### src/rtl/m_axil_write_seq.sv
// AXI4-Lite write master: round-robin arbitration over NUM_REQ register-write requesters.
// Optional retry on SLVERR/DECERR responses is enabled by defining AXIL_WR_RETRY_EN.
module m_axil_write_seq #(
  parameter int ADDR_W    = 32,
  parameter int DATA_W    = 32,
  parameter int NUM_REQ   = 8,
  parameter int OFF_W     = 8,
  parameter int MAX_RETRY = 3
) (
  input  logic                       clk,
  input  logic                       reset,
  input  logic [ADDR_W-1:0]          base_addr,
  input  logic [NUM_REQ-1:0]         req_valid,
  input  logic [NUM_REQ*OFF_W-1:0]   req_off,
  input  logic [NUM_REQ*DATA_W-1:0]  req_data,
  output logic [NUM_REQ-1:0]         req_done,
  output logic [1:0]                 req_resp,
  output logic                       busy,
  output logic [ADDR_W-1:0]          M_AXI_AWADDR,
  output logic                       M_AXI_AWVALID,
  input  logic                       M_AXI_AWREADY,
  output logic [DATA_W-1:0]          M_AXI_WDATA,
  output logic [DATA_W/8-1:0]        M_AXI_WSTRB,
  output logic                       M_AXI_WVALID,
  input  logic                       M_AXI_WREADY,
  input  logic [1:0]                 M_AXI_BRESP,
  input  logic                       M_AXI_BVALID,
  output logic                       M_AXI_BREADY
);

  localparam int GNT_W = $clog2(NUM_REQ);

  if (NUM_REQ < 2 || OFF_W > ADDR_W || (DATA_W % 8) != 0 || MAX_RETRY < 1) begin : g_paramCheck
    $error("m_axil_write_seq: illegal parameter combination");
  end

  typedef enum logic [1:0] {IDLE, ISSUE, RESP, DONE} state_t;

  state_t             r_state;
  state_t             w_nextState;
  logic [GNT_W-1:0]   r_gnt;
  logic [GNT_W-1:0]   r_rrLast;
  logic               r_awPend;
  logic               r_wPend;
  logic [ADDR_W-1:0]  r_awAddr;
  logic [DATA_W-1:0]  r_wData;
  logic [1:0]         r_resp;
  logic [GNT_W-1:0]   w_gnt;
  logic               w_anyReq;
  logic               w_awFire;
  logic               w_wFire;
  logic               w_issueDone;
  logic               w_retry;

  // Scan downwards so the slot closest after rr_last is the last (winning) assignment.
  function automatic logic [GNT_W-1:0] nextGrant(input logic [NUM_REQ-1:0] valid,
                                                 input logic [GNT_W-1:0]   last);
    int idx;
    nextGrant = last;
    for (int i = NUM_REQ; i >= 1; i--) begin
      idx = int'(last) + i;
      if (idx >= NUM_REQ) idx = idx - NUM_REQ;
      if (valid[idx[GNT_W-1:0]]) nextGrant = idx[GNT_W-1:0];
    end
  endfunction

  assign w_gnt       = nextGrant(req_valid, r_rrLast);
  assign w_anyReq    = |req_valid;
  assign w_awFire    = M_AXI_AWVALID && M_AXI_AWREADY;
  assign w_wFire     = M_AXI_WVALID && M_AXI_WREADY;
  assign w_issueDone = (!r_awPend || M_AXI_AWREADY) && (!r_wPend || M_AXI_WREADY);

`ifdef AXIL_WR_RETRY_EN
  localparam int RETRY_W = $clog2(MAX_RETRY + 1);
  logic [RETRY_W-1:0] r_retryCnt;

  assign w_retry = (r_state == RESP) && M_AXI_BVALID && M_AXI_BRESP[1] &&
                   (r_retryCnt < RETRY_W'(MAX_RETRY));

  always_ff @(posedge clk or negedge reset) begin
    if (!reset) begin
      r_retryCnt <= '0;
    end else if (r_state == IDLE && w_anyReq) begin
      r_retryCnt <= '0;
    end else if (w_retry) begin
      r_retryCnt <= r_retryCnt + 1'b1;
    end
  end
`else
  assign w_retry = 1'b0;
`endif

  always_ff @(posedge clk or negedge reset) begin
    if (!reset) r_state <= IDLE;
    else        r_state <= w_nextState;
  end

  always_comb begin
    w_nextState = r_state;
    case (r_state)
      IDLE:    if (w_anyReq) w_nextState = ISSUE;
      ISSUE:   if (w_issueDone) w_nextState = RESP;
      RESP:    if (M_AXI_BVALID) w_nextState = w_retry ? ISSUE : DONE;
      DONE:    w_nextState = IDLE;
      default: w_nextState = IDLE;
    endcase
  end

  // Address/data are captured once at grant so later requester changes cannot leak in.
  always_ff @(posedge clk or negedge reset) begin
    if (!reset) begin
      r_gnt    <= '0;
      r_rrLast <= GNT_W'(NUM_REQ - 1);
      r_awPend <= 1'b0;
      r_wPend  <= 1'b0;
      r_awAddr <= '0;
      r_wData  <= '0;
      r_resp   <= 2'b00;
    end else begin
      case (r_state)
        IDLE: begin
          if (w_anyReq) begin
            r_gnt    <= w_gnt;
            r_rrLast <= w_gnt;
            r_awAddr <= base_addr + ADDR_W'(req_off[int'(w_gnt)*OFF_W +: OFF_W]);
            r_wData  <= req_data[int'(w_gnt)*DATA_W +: DATA_W];
            r_awPend <= 1'b1;
            r_wPend  <= 1'b1;
          end
        end
        ISSUE: begin
          if (w_awFire) r_awPend <= 1'b0;
          if (w_wFire)  r_wPend  <= 1'b0;
        end
        RESP: begin
          if (M_AXI_BVALID) begin
            r_resp <= M_AXI_BRESP;
            if (w_retry) begin
              r_awPend <= 1'b1;
              r_wPend  <= 1'b1;
            end
          end
        end
        default: ;
      endcase
    end
  end

  always_comb begin
    busy          = (r_state != IDLE);
    M_AXI_AWVALID = (r_state == ISSUE) && r_awPend;
    M_AXI_WVALID  = (r_state == ISSUE) && r_wPend;
    M_AXI_BREADY  = (r_state == RESP);
    req_done      = '0;
    req_resp      = 2'b00;
    if (r_state == DONE) begin
      req_done = NUM_REQ'(1) << r_gnt;
      req_resp = r_resp;
    end
  end

  assign M_AXI_AWADDR = r_awAddr;
  assign M_AXI_WDATA  = r_wData;
  assign M_AXI_WSTRB  = '1;

endmodule

### config.mk
export PLATFORM = ihp-sg13g2
export DESIGN_NAME = m_axil_write_seq
export DESIGN_NICKNAME = d
export VERILOG_FILES = /design/src/rtl/m_axil_write_seq.sv
export SDC_FILE = /design/constraint.sdc
export NUM_CORES = 1
export LEC_CHECK = 0
export ABC_AREA = 0
export BUFFER_PORTS_ARGS = -buffer_cell sg13g2_buf_2
export CAP_MARGIN = 0
export CORE_MARGIN = 20
export CORE_UTILIZATION = 45
export CTS_BUF_LIST = sg13g2_buf_8 sg13g2_buf_16
export DETAILED_ROUTE_END_ITERATION = 10
export PLACE_DENSITY = 0.87
export SLEW_MARGIN = 40
export SYNTH_ARGS = -nofsm -noshare
export SYNTH_HDL_FRONTEND = slang
export SYNTH_SLANG_ARGS = --single-unit
### constraint.sdc
create_clock -name clk -period 3.95 [get_ports clk]
set_input_delay 0.79 -clock clk [delete_from_list [all_inputs] [get_ports clk]]
set_output_delay 0.79 -clock clk [all_outputs]
set_load 0.005 [all_outputs]
==> results of run 1 <==
## cells in the mapped netlist, drive strengths merged (6+ instances only)
cell type / number / share of area
nand2b: 10 / 0.0072
a21o: 6 / 0.0062
a221oi: 6 / 0.0069
or2: 6 / 0.0043
dfrbpq: 76 / 0.29
mux2: 97 / 0.14
buf: 63 / 0.053
and2: 13 / 0.0093
nand4: 10 / 0.0086
a21oi: 21 / 0.017
mux4: 80 / 0.24
o21ai: 48 / 0.034
nand3: 10 / 0.0072
inv: 22 / 0.0099
a22oi: 10 / 0.0086
xnor2: 33 / 0.038
nor4: 9 / 0.010
nor2: 24 / 0.014
nor2b: 7 / 0.0050
nor3: 27 / 0.024
nand2: 63 / 0.036
## metrics by stage
step                area [um2]  worst slack (ps)
finish                   17390             252.2
floorplan                12660             561.0
global route             17390            0.2598
CTS                      17380             281.3
detailed placement       16610             52.59
global placement         16610             234.4
## layer usage
layer   share of wire  track usage  wire length (um)
Metal2           0.49       0.3285             22040
Metal3           0.44       0.2107             19860
Metal4          0.077      0.01937              3507
Metal5        0.00048            0                22
## flip-flops by register name (all words and copies together) (netlist names)
signal        count
r_resp            2
r_wPend           1
r_awPend          1
r_state           2
M_AXI_WDATA      32
r_rrLast          3
M_AXI_AWADDR     32
r_gnt             3
## layout make-up
cell class                 instances  area share
clock inverter                     4    0.001252
tie                                4    0.001670
sequential                        76      0.2142
clock buffer                      17     0.04310
timing repair buffer             522      0.2656
inverter                          22    0.007201
multi-input combinational        503      0.4670
## worst max path at each step
stage                            end
floorplan           M_AXI_AWADDR[24]
global placement    M_AXI_AWADDR[19]
detailed placement  M_AXI_AWADDR[23]
CTS                 M_AXI_AWADDR[23]
global route        M_AXI_AWADDR[23]
finish              M_AXI_AWADDR[23]
## cell families after synthesis
group	synth area share
AOI/OAI and AO/OA	0.07288
DFF	0.2945
xor gates and xnor gates	0.04363
other	0.0005741
buffers and inverters	0.06272
muxes	0.3805
and+or+nand+nor	0.1452
## tightest hold or removal path: stages (launching register included)
cell and delay [ps]:
dfrbpq_1 170, nand2_1 30, o21ai_1 40
## repair_timing
action	4_1_cts	5_1_grt
resized for setup	0	1
hold buffers	0	0
setup endpoints to repair	0	9
==> results.json, run 1 <==
{
  "outcome": "finished, violations left",
  "violations": "fanout limit",
  "regArea_um2": 3723,
  "crit_arrival_ps": 3860,
  "clkTransAtPathRegs_ps": 30,
  "grt_max_degree": 17,
  "path_class": "in2reg",
  "n_tap_cell": 0,
  "synth_area_per_cell_um2": 19.01,
  "track_usage": 0.1359,
  "reg2reg_to": "M_AXI_AWADDR[23]",
  "yosys_warnings": 1,
  "synthDistinctLibCells": 39,
  "worstSetupEndpointType": "register",
  "slew_violations": 0,
  "dr.pass1.iters": 5,
  "path_cells": "buf_2 -> mux4_1 -> nand3_1 -> o21ai_1 -> nor3_1 -> a221oi_1 -> nor3_2 -> buf_1 -> mux4_1 -> mux2_1 -> nor3_1 -> a21oi_2 -> a221oi_1 -> or4_1 -> buf_1 -> nor3_1 -> xnor2_1 -> o21ai_1",
  "critical-path-top-delay-family": "simple AND/OR/NAND/NOR gates",
  "cp-startpoint": "req_valid[2]",
  "startpoint_type": "input pin",
  "worst_slew_pin_slew_ps": 415.0,
  "final_nets": 1513,
  "synthesis.area_um2": 12640,
  "vias": 7413,
  "port_buffers": 444,
  "htreeDepth": 4,
  "slew_headroom": 0.8345,
  "clkLatencyLatePin_ps": 290,
  "post-dp-hpwl_um": 40490,
  "crit_path_top_delay_cell": "nor3_2",
  "crit_buf_inv": 3,
  "clock-sinks": 76,
  "rsz0062_at_grt": "no",
  "num_antenna_cells": 0,
  "die_height_um": 207.6,
  "synth_cells": 665,
  "dp_cells": 1127,
  "grt_antenna_before_repair": 0,
  "cts_root_buffer": "buf_8",
  "period_share": 0.9362,
  "r2r_start": "r_rrLast[1]",
  "totalWireLength_um": 45430,
  "post-route-min-period_ps": 3698,
  "grt_pass1_vias": 7623,
  "crit_cells": 18,
  "ys_ff_latch": 76,
  "fill_cells": 1307,
  "maxCapViolCount": 0,
  "cts_setup_buffers": 0,
  "worst_path_most_repeated_cell": "nor3_1",
  "grt_first_pass_wirelength_um": 62890,
  "overflow": 0,
  "drive_above_1_share": 0.4242,
  "final_util": 0.6403,
  "worstHoldStart": "M_AXI_AWADDR[2]",
  "setup_viol": 0,
  "hold_slack_ps": 278.3,
  "wl_per_cell_um": 39.57,
  "final_cell_mix": "buf_2 (448), mux2_1 (96), mux4_1 (80)",
  "hold_violations": 0,
  "start_util": 0.4657,
  "regToRegSetupSlack_ps": 300,
  "vias_per_cell": 6.457,
  "die-width_um": 207.6,
  "final_common_cell": "buf_2",
  "hold_depth": 2,
  "ff2ff_path_depth": 19,
  "clock.fmax_mhz": 270.4,
  "synth_ff_type": "dfrbpq_1",
  "rows": 43,
  "cp_max_fo": 8,
  "coreArea_um2": 27150,
  "worstHoldEndpoint": "M_AXI_AWADDR[2]",
  "cts_tree": "done",
  "required_ps": 4110,
  "die_area_um2": 43100,
  "antenna_left": 0,
  "drv_fanout": 1,
  "hold_path_class": "reg2reg",
  "multi_input_area_um2": 8119,
  "drc": 0,
  "fin_cells": 1148,
  "clockBufferDepth": 2,
  "clock_skew_ps": 3.815,
  "io_pins": 449,
  "critPathMaxStageDelay_ps": 350,
  "setup_tns_ps": 0,
  "drt_iter0_markers": 572,
  "seq_area_frac_synth": 0.2945,
  "syn_to_final_growth_pct": 37.51,
  "gp_congestion": 0.7782,
  "numCtsBuffers": 17
}
Power of run 1 is not shown: default switching activity piles up to over one toggle a cycle in this logic, so the estimate is an artifact.
==> run 2: changes to the inputs <==
==> constraint.sdc (replaced) <==
create_clock -name clk -period 3.95 [get_ports clk]
set_input_delay 0.1975 -clock clk [delete_from_list [all_inputs] [get_ports clk]]
set_output_delay 0.1975 -clock clk [all_outputs]
set_load 0.005 [all_outputs]
==> run 2 against run 1 <==
The run still ends with fanout limit unresolved. Maximum frequency increased by 0.49%. Non-clock buffer count is 7 lower. Utilization decreased by 0.27 points. Sequential share of layout area grew 0.090 points. Die area is the same. Critical endpoint is now M_AXI_AWADDR[30]. Largest cell class unchanged.
==> results.json, run 2 (same netlist as run 1, synthesis figures left out) <==
{
  "final_nets": 1506,
  "clockBufferDepth": 2,
  "numCtsBuffers": 17,
  "post-route-min-period_ps": 3680,
  "grt_first_pass_wirelength_um": 62760,
  "setup_tns_ps": 0,
  "cts_tree": "done",
  "cp_max_fo": 8,
  "outcome": "finished, violations left",
  "regArea_um2": 3723,
  "dr.pass1.iters": 5,
  "startpoint_type": "register",
  "htreeDepth": 4,
  "hold_path_class": "in2reg",
  "die-width_um": 207.6,
  "required_ps": 4110,
  "die_area_um2": 43100,
  "worstSetupEndpointType": "register",
  "worst_slew_pin_slew_ps": 476.6,
  "coreArea_um2": 27150,
  "crit_arrival_ps": 3840,
  "drt_iter0_markers": 518,
  "start_util": 0.4657,
  "violations": "fanout limit",
  "drive_above_1_share": 0.4233,
  "maxCapViolCount": 0,
  "period_share": 0.9316,
  "slew_violations": 0,
  "setup_viol": 0,
  "finalInstanceArea_um2": 17310,
  "rsz0062_at_grt": "no",
  "drc": 0,
  "grt_pass1_vias": 7569,
  "clkTransAtPathRegs_ps": 30,
  "path_class": "reg2reg",
  "cts_root_buffer": "buf_8",
  "clock_skew_ps": 5.387,
  "totalWireLength_um": 45570,
  "dpl-instance-area_um2": 16540,
  "hold_buffers": 0,
  "final_util": 0.6377,
  "final_cell_mix": "buf_2 (445), mux2_1 (96), mux4_1 (80)",
  "slew_headroom": 0.8099,
  "hold_slack_ps": 68.68,
  "overflow": 0,
  "syn_to_final_growth_pct": 36.94,
  "hold_violations": 0,
  "track_usage": 0.1359,
  "drv_fanout": 1,
  "vias": 7481,
  "fill_cells": 1303,
  "antenna_left": 0,
  "post-dp-hpwl_um": 40450,
  "wl_per_cell_um": 39.93,
  "vias_per_cell": 6.557,
  "multi_input_area_um2": 8119,
  "grt_antenna_before_repair": 0,
  "clock.fmax_mhz": 271.7,
  "cts_setup_buffers": 0,
  "gp_congestion": 0.7814,
  "n_tap_cell": 0,
  "final_common_cell": "buf_2",
  "cts_resized": 0,
  "clkLatencyLatePin_ps": 290,
  "port_buffers": 444,
  "io_pins": 449,
  "grt_max_degree": 17,
  "die_height_um": 207.6,
  "num_antenna_cells": 0,
  "rows": 43,
  "clock-sinks": 76
}
run 2: changes by cell type in the layout (fill, tap and decap cells not counted):
cell | previous run | this run
buf_1 | 73 | 70
buf_2 | 448 | 445
buf_8 | 2 | 1
run 2: per-layer routing:
| layer | vias to the layer above | GRT usage | wire [um] |
|---|---|---|---|
| Metal1 | 3577 | - | - |
| Metal2 | 3485 | 0.3274 | 22260 |
| Metal3 | 401 | 0.2108 | 19980 |
| Metal4 | 18 | 0.02082 | 3254 |
| Metal5 | - | 0 | 76 |
run 2: path summary, 6_finish.rpt:
path                                    end  slack (ps)             from  cells past startpoint
hold / removal                      r_wPend          70     M_AXI_WREADY                      2
hold reg to reg             M_AXI_AWADDR[4]         280  M_AXI_AWADDR[4]                      2
max in group asynchronous   M_AXI_WDATA[28]        2940            reset                      5
setup reg to reg           M_AXI_AWADDR[30]         270      r_rrLast[0]                     19
setup / recovery           M_AXI_AWADDR[30]         270      r_rrLast[0]                     19
min in group asynchronous         r_resp[0]         160            reset                      1
run 2: metrics by stage:
| step | cells | worst slack (ps) |
|---|---|---|
| floorplan | 668 | 1144 |
| global placement | 1120 | 463.6 |
| detailed placement | 1120 | 300.6 |
| CTS | 1141 | 305.2 |
| global route | 1141 | 34.20 |
| finish | 1141 | 270.1 |
run 2: final cells by class:
class                   instances  area share
clock buffers                  17     0.04328
tie cells                       4    0.001677
inverters                      22    0.007231
multi-input cells             503      0.4690
clock inverters                 4    0.001258
repair buffers                515      0.2625
flip-flops and latches         76      0.2150
run 2: critical path, cell delays in order, from the launching register on:
cell	delay [ps]
dfrbpq_1	260
buf_2	200
buf_1	220
mux2_1	220
a22oi_1	140
and3_1	150
a21oi_1	70
o21ai_1	150
buf_1	240
mux2_1	210
mux2_1	160
mux2_2	160
a22oi_1	210
a21oi_2	130
a221oi_1	260
or4_1	240
buf_1	230
nor4_2	100
xnor2_1	100
o21ai_1	90
Power of run 2 is left out for the same reason.
==> run 3: changes to the inputs <==
==> constraint.sdc (replaced) <==
create_clock -name clk -period 3.95 [get_ports clk]
set_input_delay 0.1975 -clock clk [delete_from_list [all_inputs] [get_ports clk]]
set_output_delay 0.1975 -clock clk [all_outputs]
set_load 0.1 [all_outputs]
==> run 3 against run 2 <==
Critical endpoint is now M_AXI_AWADDR[26]. Die area did not move. Flip-flop and latch count stayed put. Wire length is 1.7% lower. Clock skew up 0.63 ps. The flow still finishes with violations (fanout limit). Maximum frequency shrank 0.99%. Sequential share of layout area stayed put.
==> results.json, run 3 (same netlist as run 1, synthesis figures left out) <==
{
  "outcome": "finished, violations left",
  "violations": "fanout limit",
  "hold_depth": 2,
  "path_class": "reg2reg",
  "rows": 43,
  "drt-metal2-wl_um": 21300,
  "clkTransAtPathRegs_ps": 30,
  "die_area_um2": 43100,
  "cp_max_fo": 8,
  "antenna_left": 0,
  "wl_metal4_um": 3314,
  "r2r_start": "r_rrLast[1]",
  "io_pins": 449,
  "required_ps": 4110,
  "drt_iter0_markers": 472,
  "ff2ff_path_depth": 17,
  "clockBufferDepth": 2,
  "setup_viol": 0,
  "metal3_length_um": 20170,
  "cts_tree": "done",
  "worstSetupEndpoint": "M_AXI_AWADDR[26]",
  "startpoint_type": "register",
  "setup_tns_ps": 0,
  "slew_violations": 0,
  "regToRegSetupSlack_ps": 230,
  "rsz0062_at_grt": "no",
  "syn_to_final_growth_pct": 36.94,
  "numCtsBuffers": 17,
  "cp-startpoint": "r_rrLast[1]",
  "clkLatencyLatePin_ps": 290,
  "die-width_um": 207.6,
  "worst_slew_pin_slew_ps": 510.1,
  "grt_pass1_vias": 7517,
  "start_util": 0.4657,
  "hold_violations": 0,
  "reg2reg_to": "M_AXI_AWADDR[26]",
  "vias": 7375,
  "cts_resized": 0,
  "crit_arrival_ps": 3880,
  "grt_max_degree": 17,
  "grt_antenna_before_repair": 0,
  "drive_above_1_share": 0.4233,
  "final_cell_mix": "buf_2 (445), mux2_1 (96), mux4_1 (80)",
  "n_tap_cell": 0,
  "final_common_cell": "buf_2",
  "overflow": 0,
  "coreArea_um2": 27150,
  "fill_cells": 1261,
  "final_nets": 1506,
  "hold_buffers": 0,
  "clock-sinks": 76,
  "hold_path_class": "in2reg",
  "clock_skew_ps": 6.015,
  "clock.fmax_mhz": 269.1,
  "slew_headroom": 0.7966,
  "worstSetupEndpointType": "register",
  "maxCapViolCount": 0,
  "vias_per_cell": 6.464,
  "grt_first_pass_wirelength_um": 61240,
  "period_share": 0.9409,
  "die_height_um": 207.6,
  "num_antenna_cells": 0,
  "gp_congestion": 0.7809,
  "cts_root_buffer": "buf_8",
  "port_buffers": 444,
  "cts_setup_buffers": 0,
  "track_usage": 0.1324,
  "htreeDepth": 4,
  "post-route-min-period_ps": 3717,
  "post-dp-hpwl_um": 39540,
  "drv_fanout": 1,
  "dr.pass1.iters": 5,
  "drc": 0,
  "wl_per_cell_um": 39.25,
  "final_util": 0.6377,
  "totalWireLength_um": 44790
}
## run 3: cell counts in the layout (fill, tap and decap cells not counted)
No cell type changed its count.
## run 3: critical path, cell delays in order (launching register included)
cell and delay [ps]:
dfrbpq_1 260, buf_1 260, mux2_1 230, mux2_1 160
mux2_1 200, or2_1 130, a221oi_1 280, or3_1 290
mux2_1 250, mux2_2 160, a22oi_1 210, a21oi_2 130
a221oi_1 250, or4_1 230, buf_1 240, nor3_1 100
xnor2_1 110, o21ai_1 80
## run 3: layout make-up
| cell class | count | area, um2 | area share |
|---|---|---|---|
| flip-flops and latches | 76 | 3723 | 0.2150 |
| clock buffers | 17 | 749.3 | 0.04328 |
| multi-input cells | 503 | 8119 | 0.4690 |
| repair buffers | 515 | 4545 | 0.2625 |
| inverters | 22 | 125.2 | 0.007231 |
| clock inverters | 4 | 21.77 | 0.001258 |
| tie cells | 4 | 29.03 | 0.001677 |
## run 3: per-layer routing
layer | up-vias | part of all wire | track usage
Metal1 | 3576 | - | -
Metal2 | 3457 | 0.48 | 0.3064
Metal3 | 340 | 0.45 | 0.2143
Metal4 | 2 | 0.074 | 0.02103
Metal5 | - | 0.000067 | 0
## run 3: worst min path at each step
stage / from / end / slack [ps]
after floorplan: r_awPend / r_awPend / 260
after global placement: M_AXI_AWADDR[13] / M_AXI_AWADDR[13] / 270
after detailed placement: M_AXI_AWADDR[24] / M_AXI_AWADDR[24] / 280
after CTS: M_AXI_AWREADY / r_awPend / 60
after global routing: M_AXI_AWREADY / r_awPend / 60
final: M_AXI_AWREADY / r_awPend / 60
## run 3: through the flow
stage          instances  cell area [um2]  hold WS, ps  setup slack [ps]
2_1_floorplan        668            12660        262.4              1144
5_1_grt             1141            17310        59.57             45.24
3_3_place_gp        1120            16540        271.6             468.9
6_report            1141            17310        62.76             233.3
4_1_cts             1141            17310        58.43             268.5
3_5_place_dp        1120            16540        275.6             285.6
Power of run 3 is left out for the same reason.
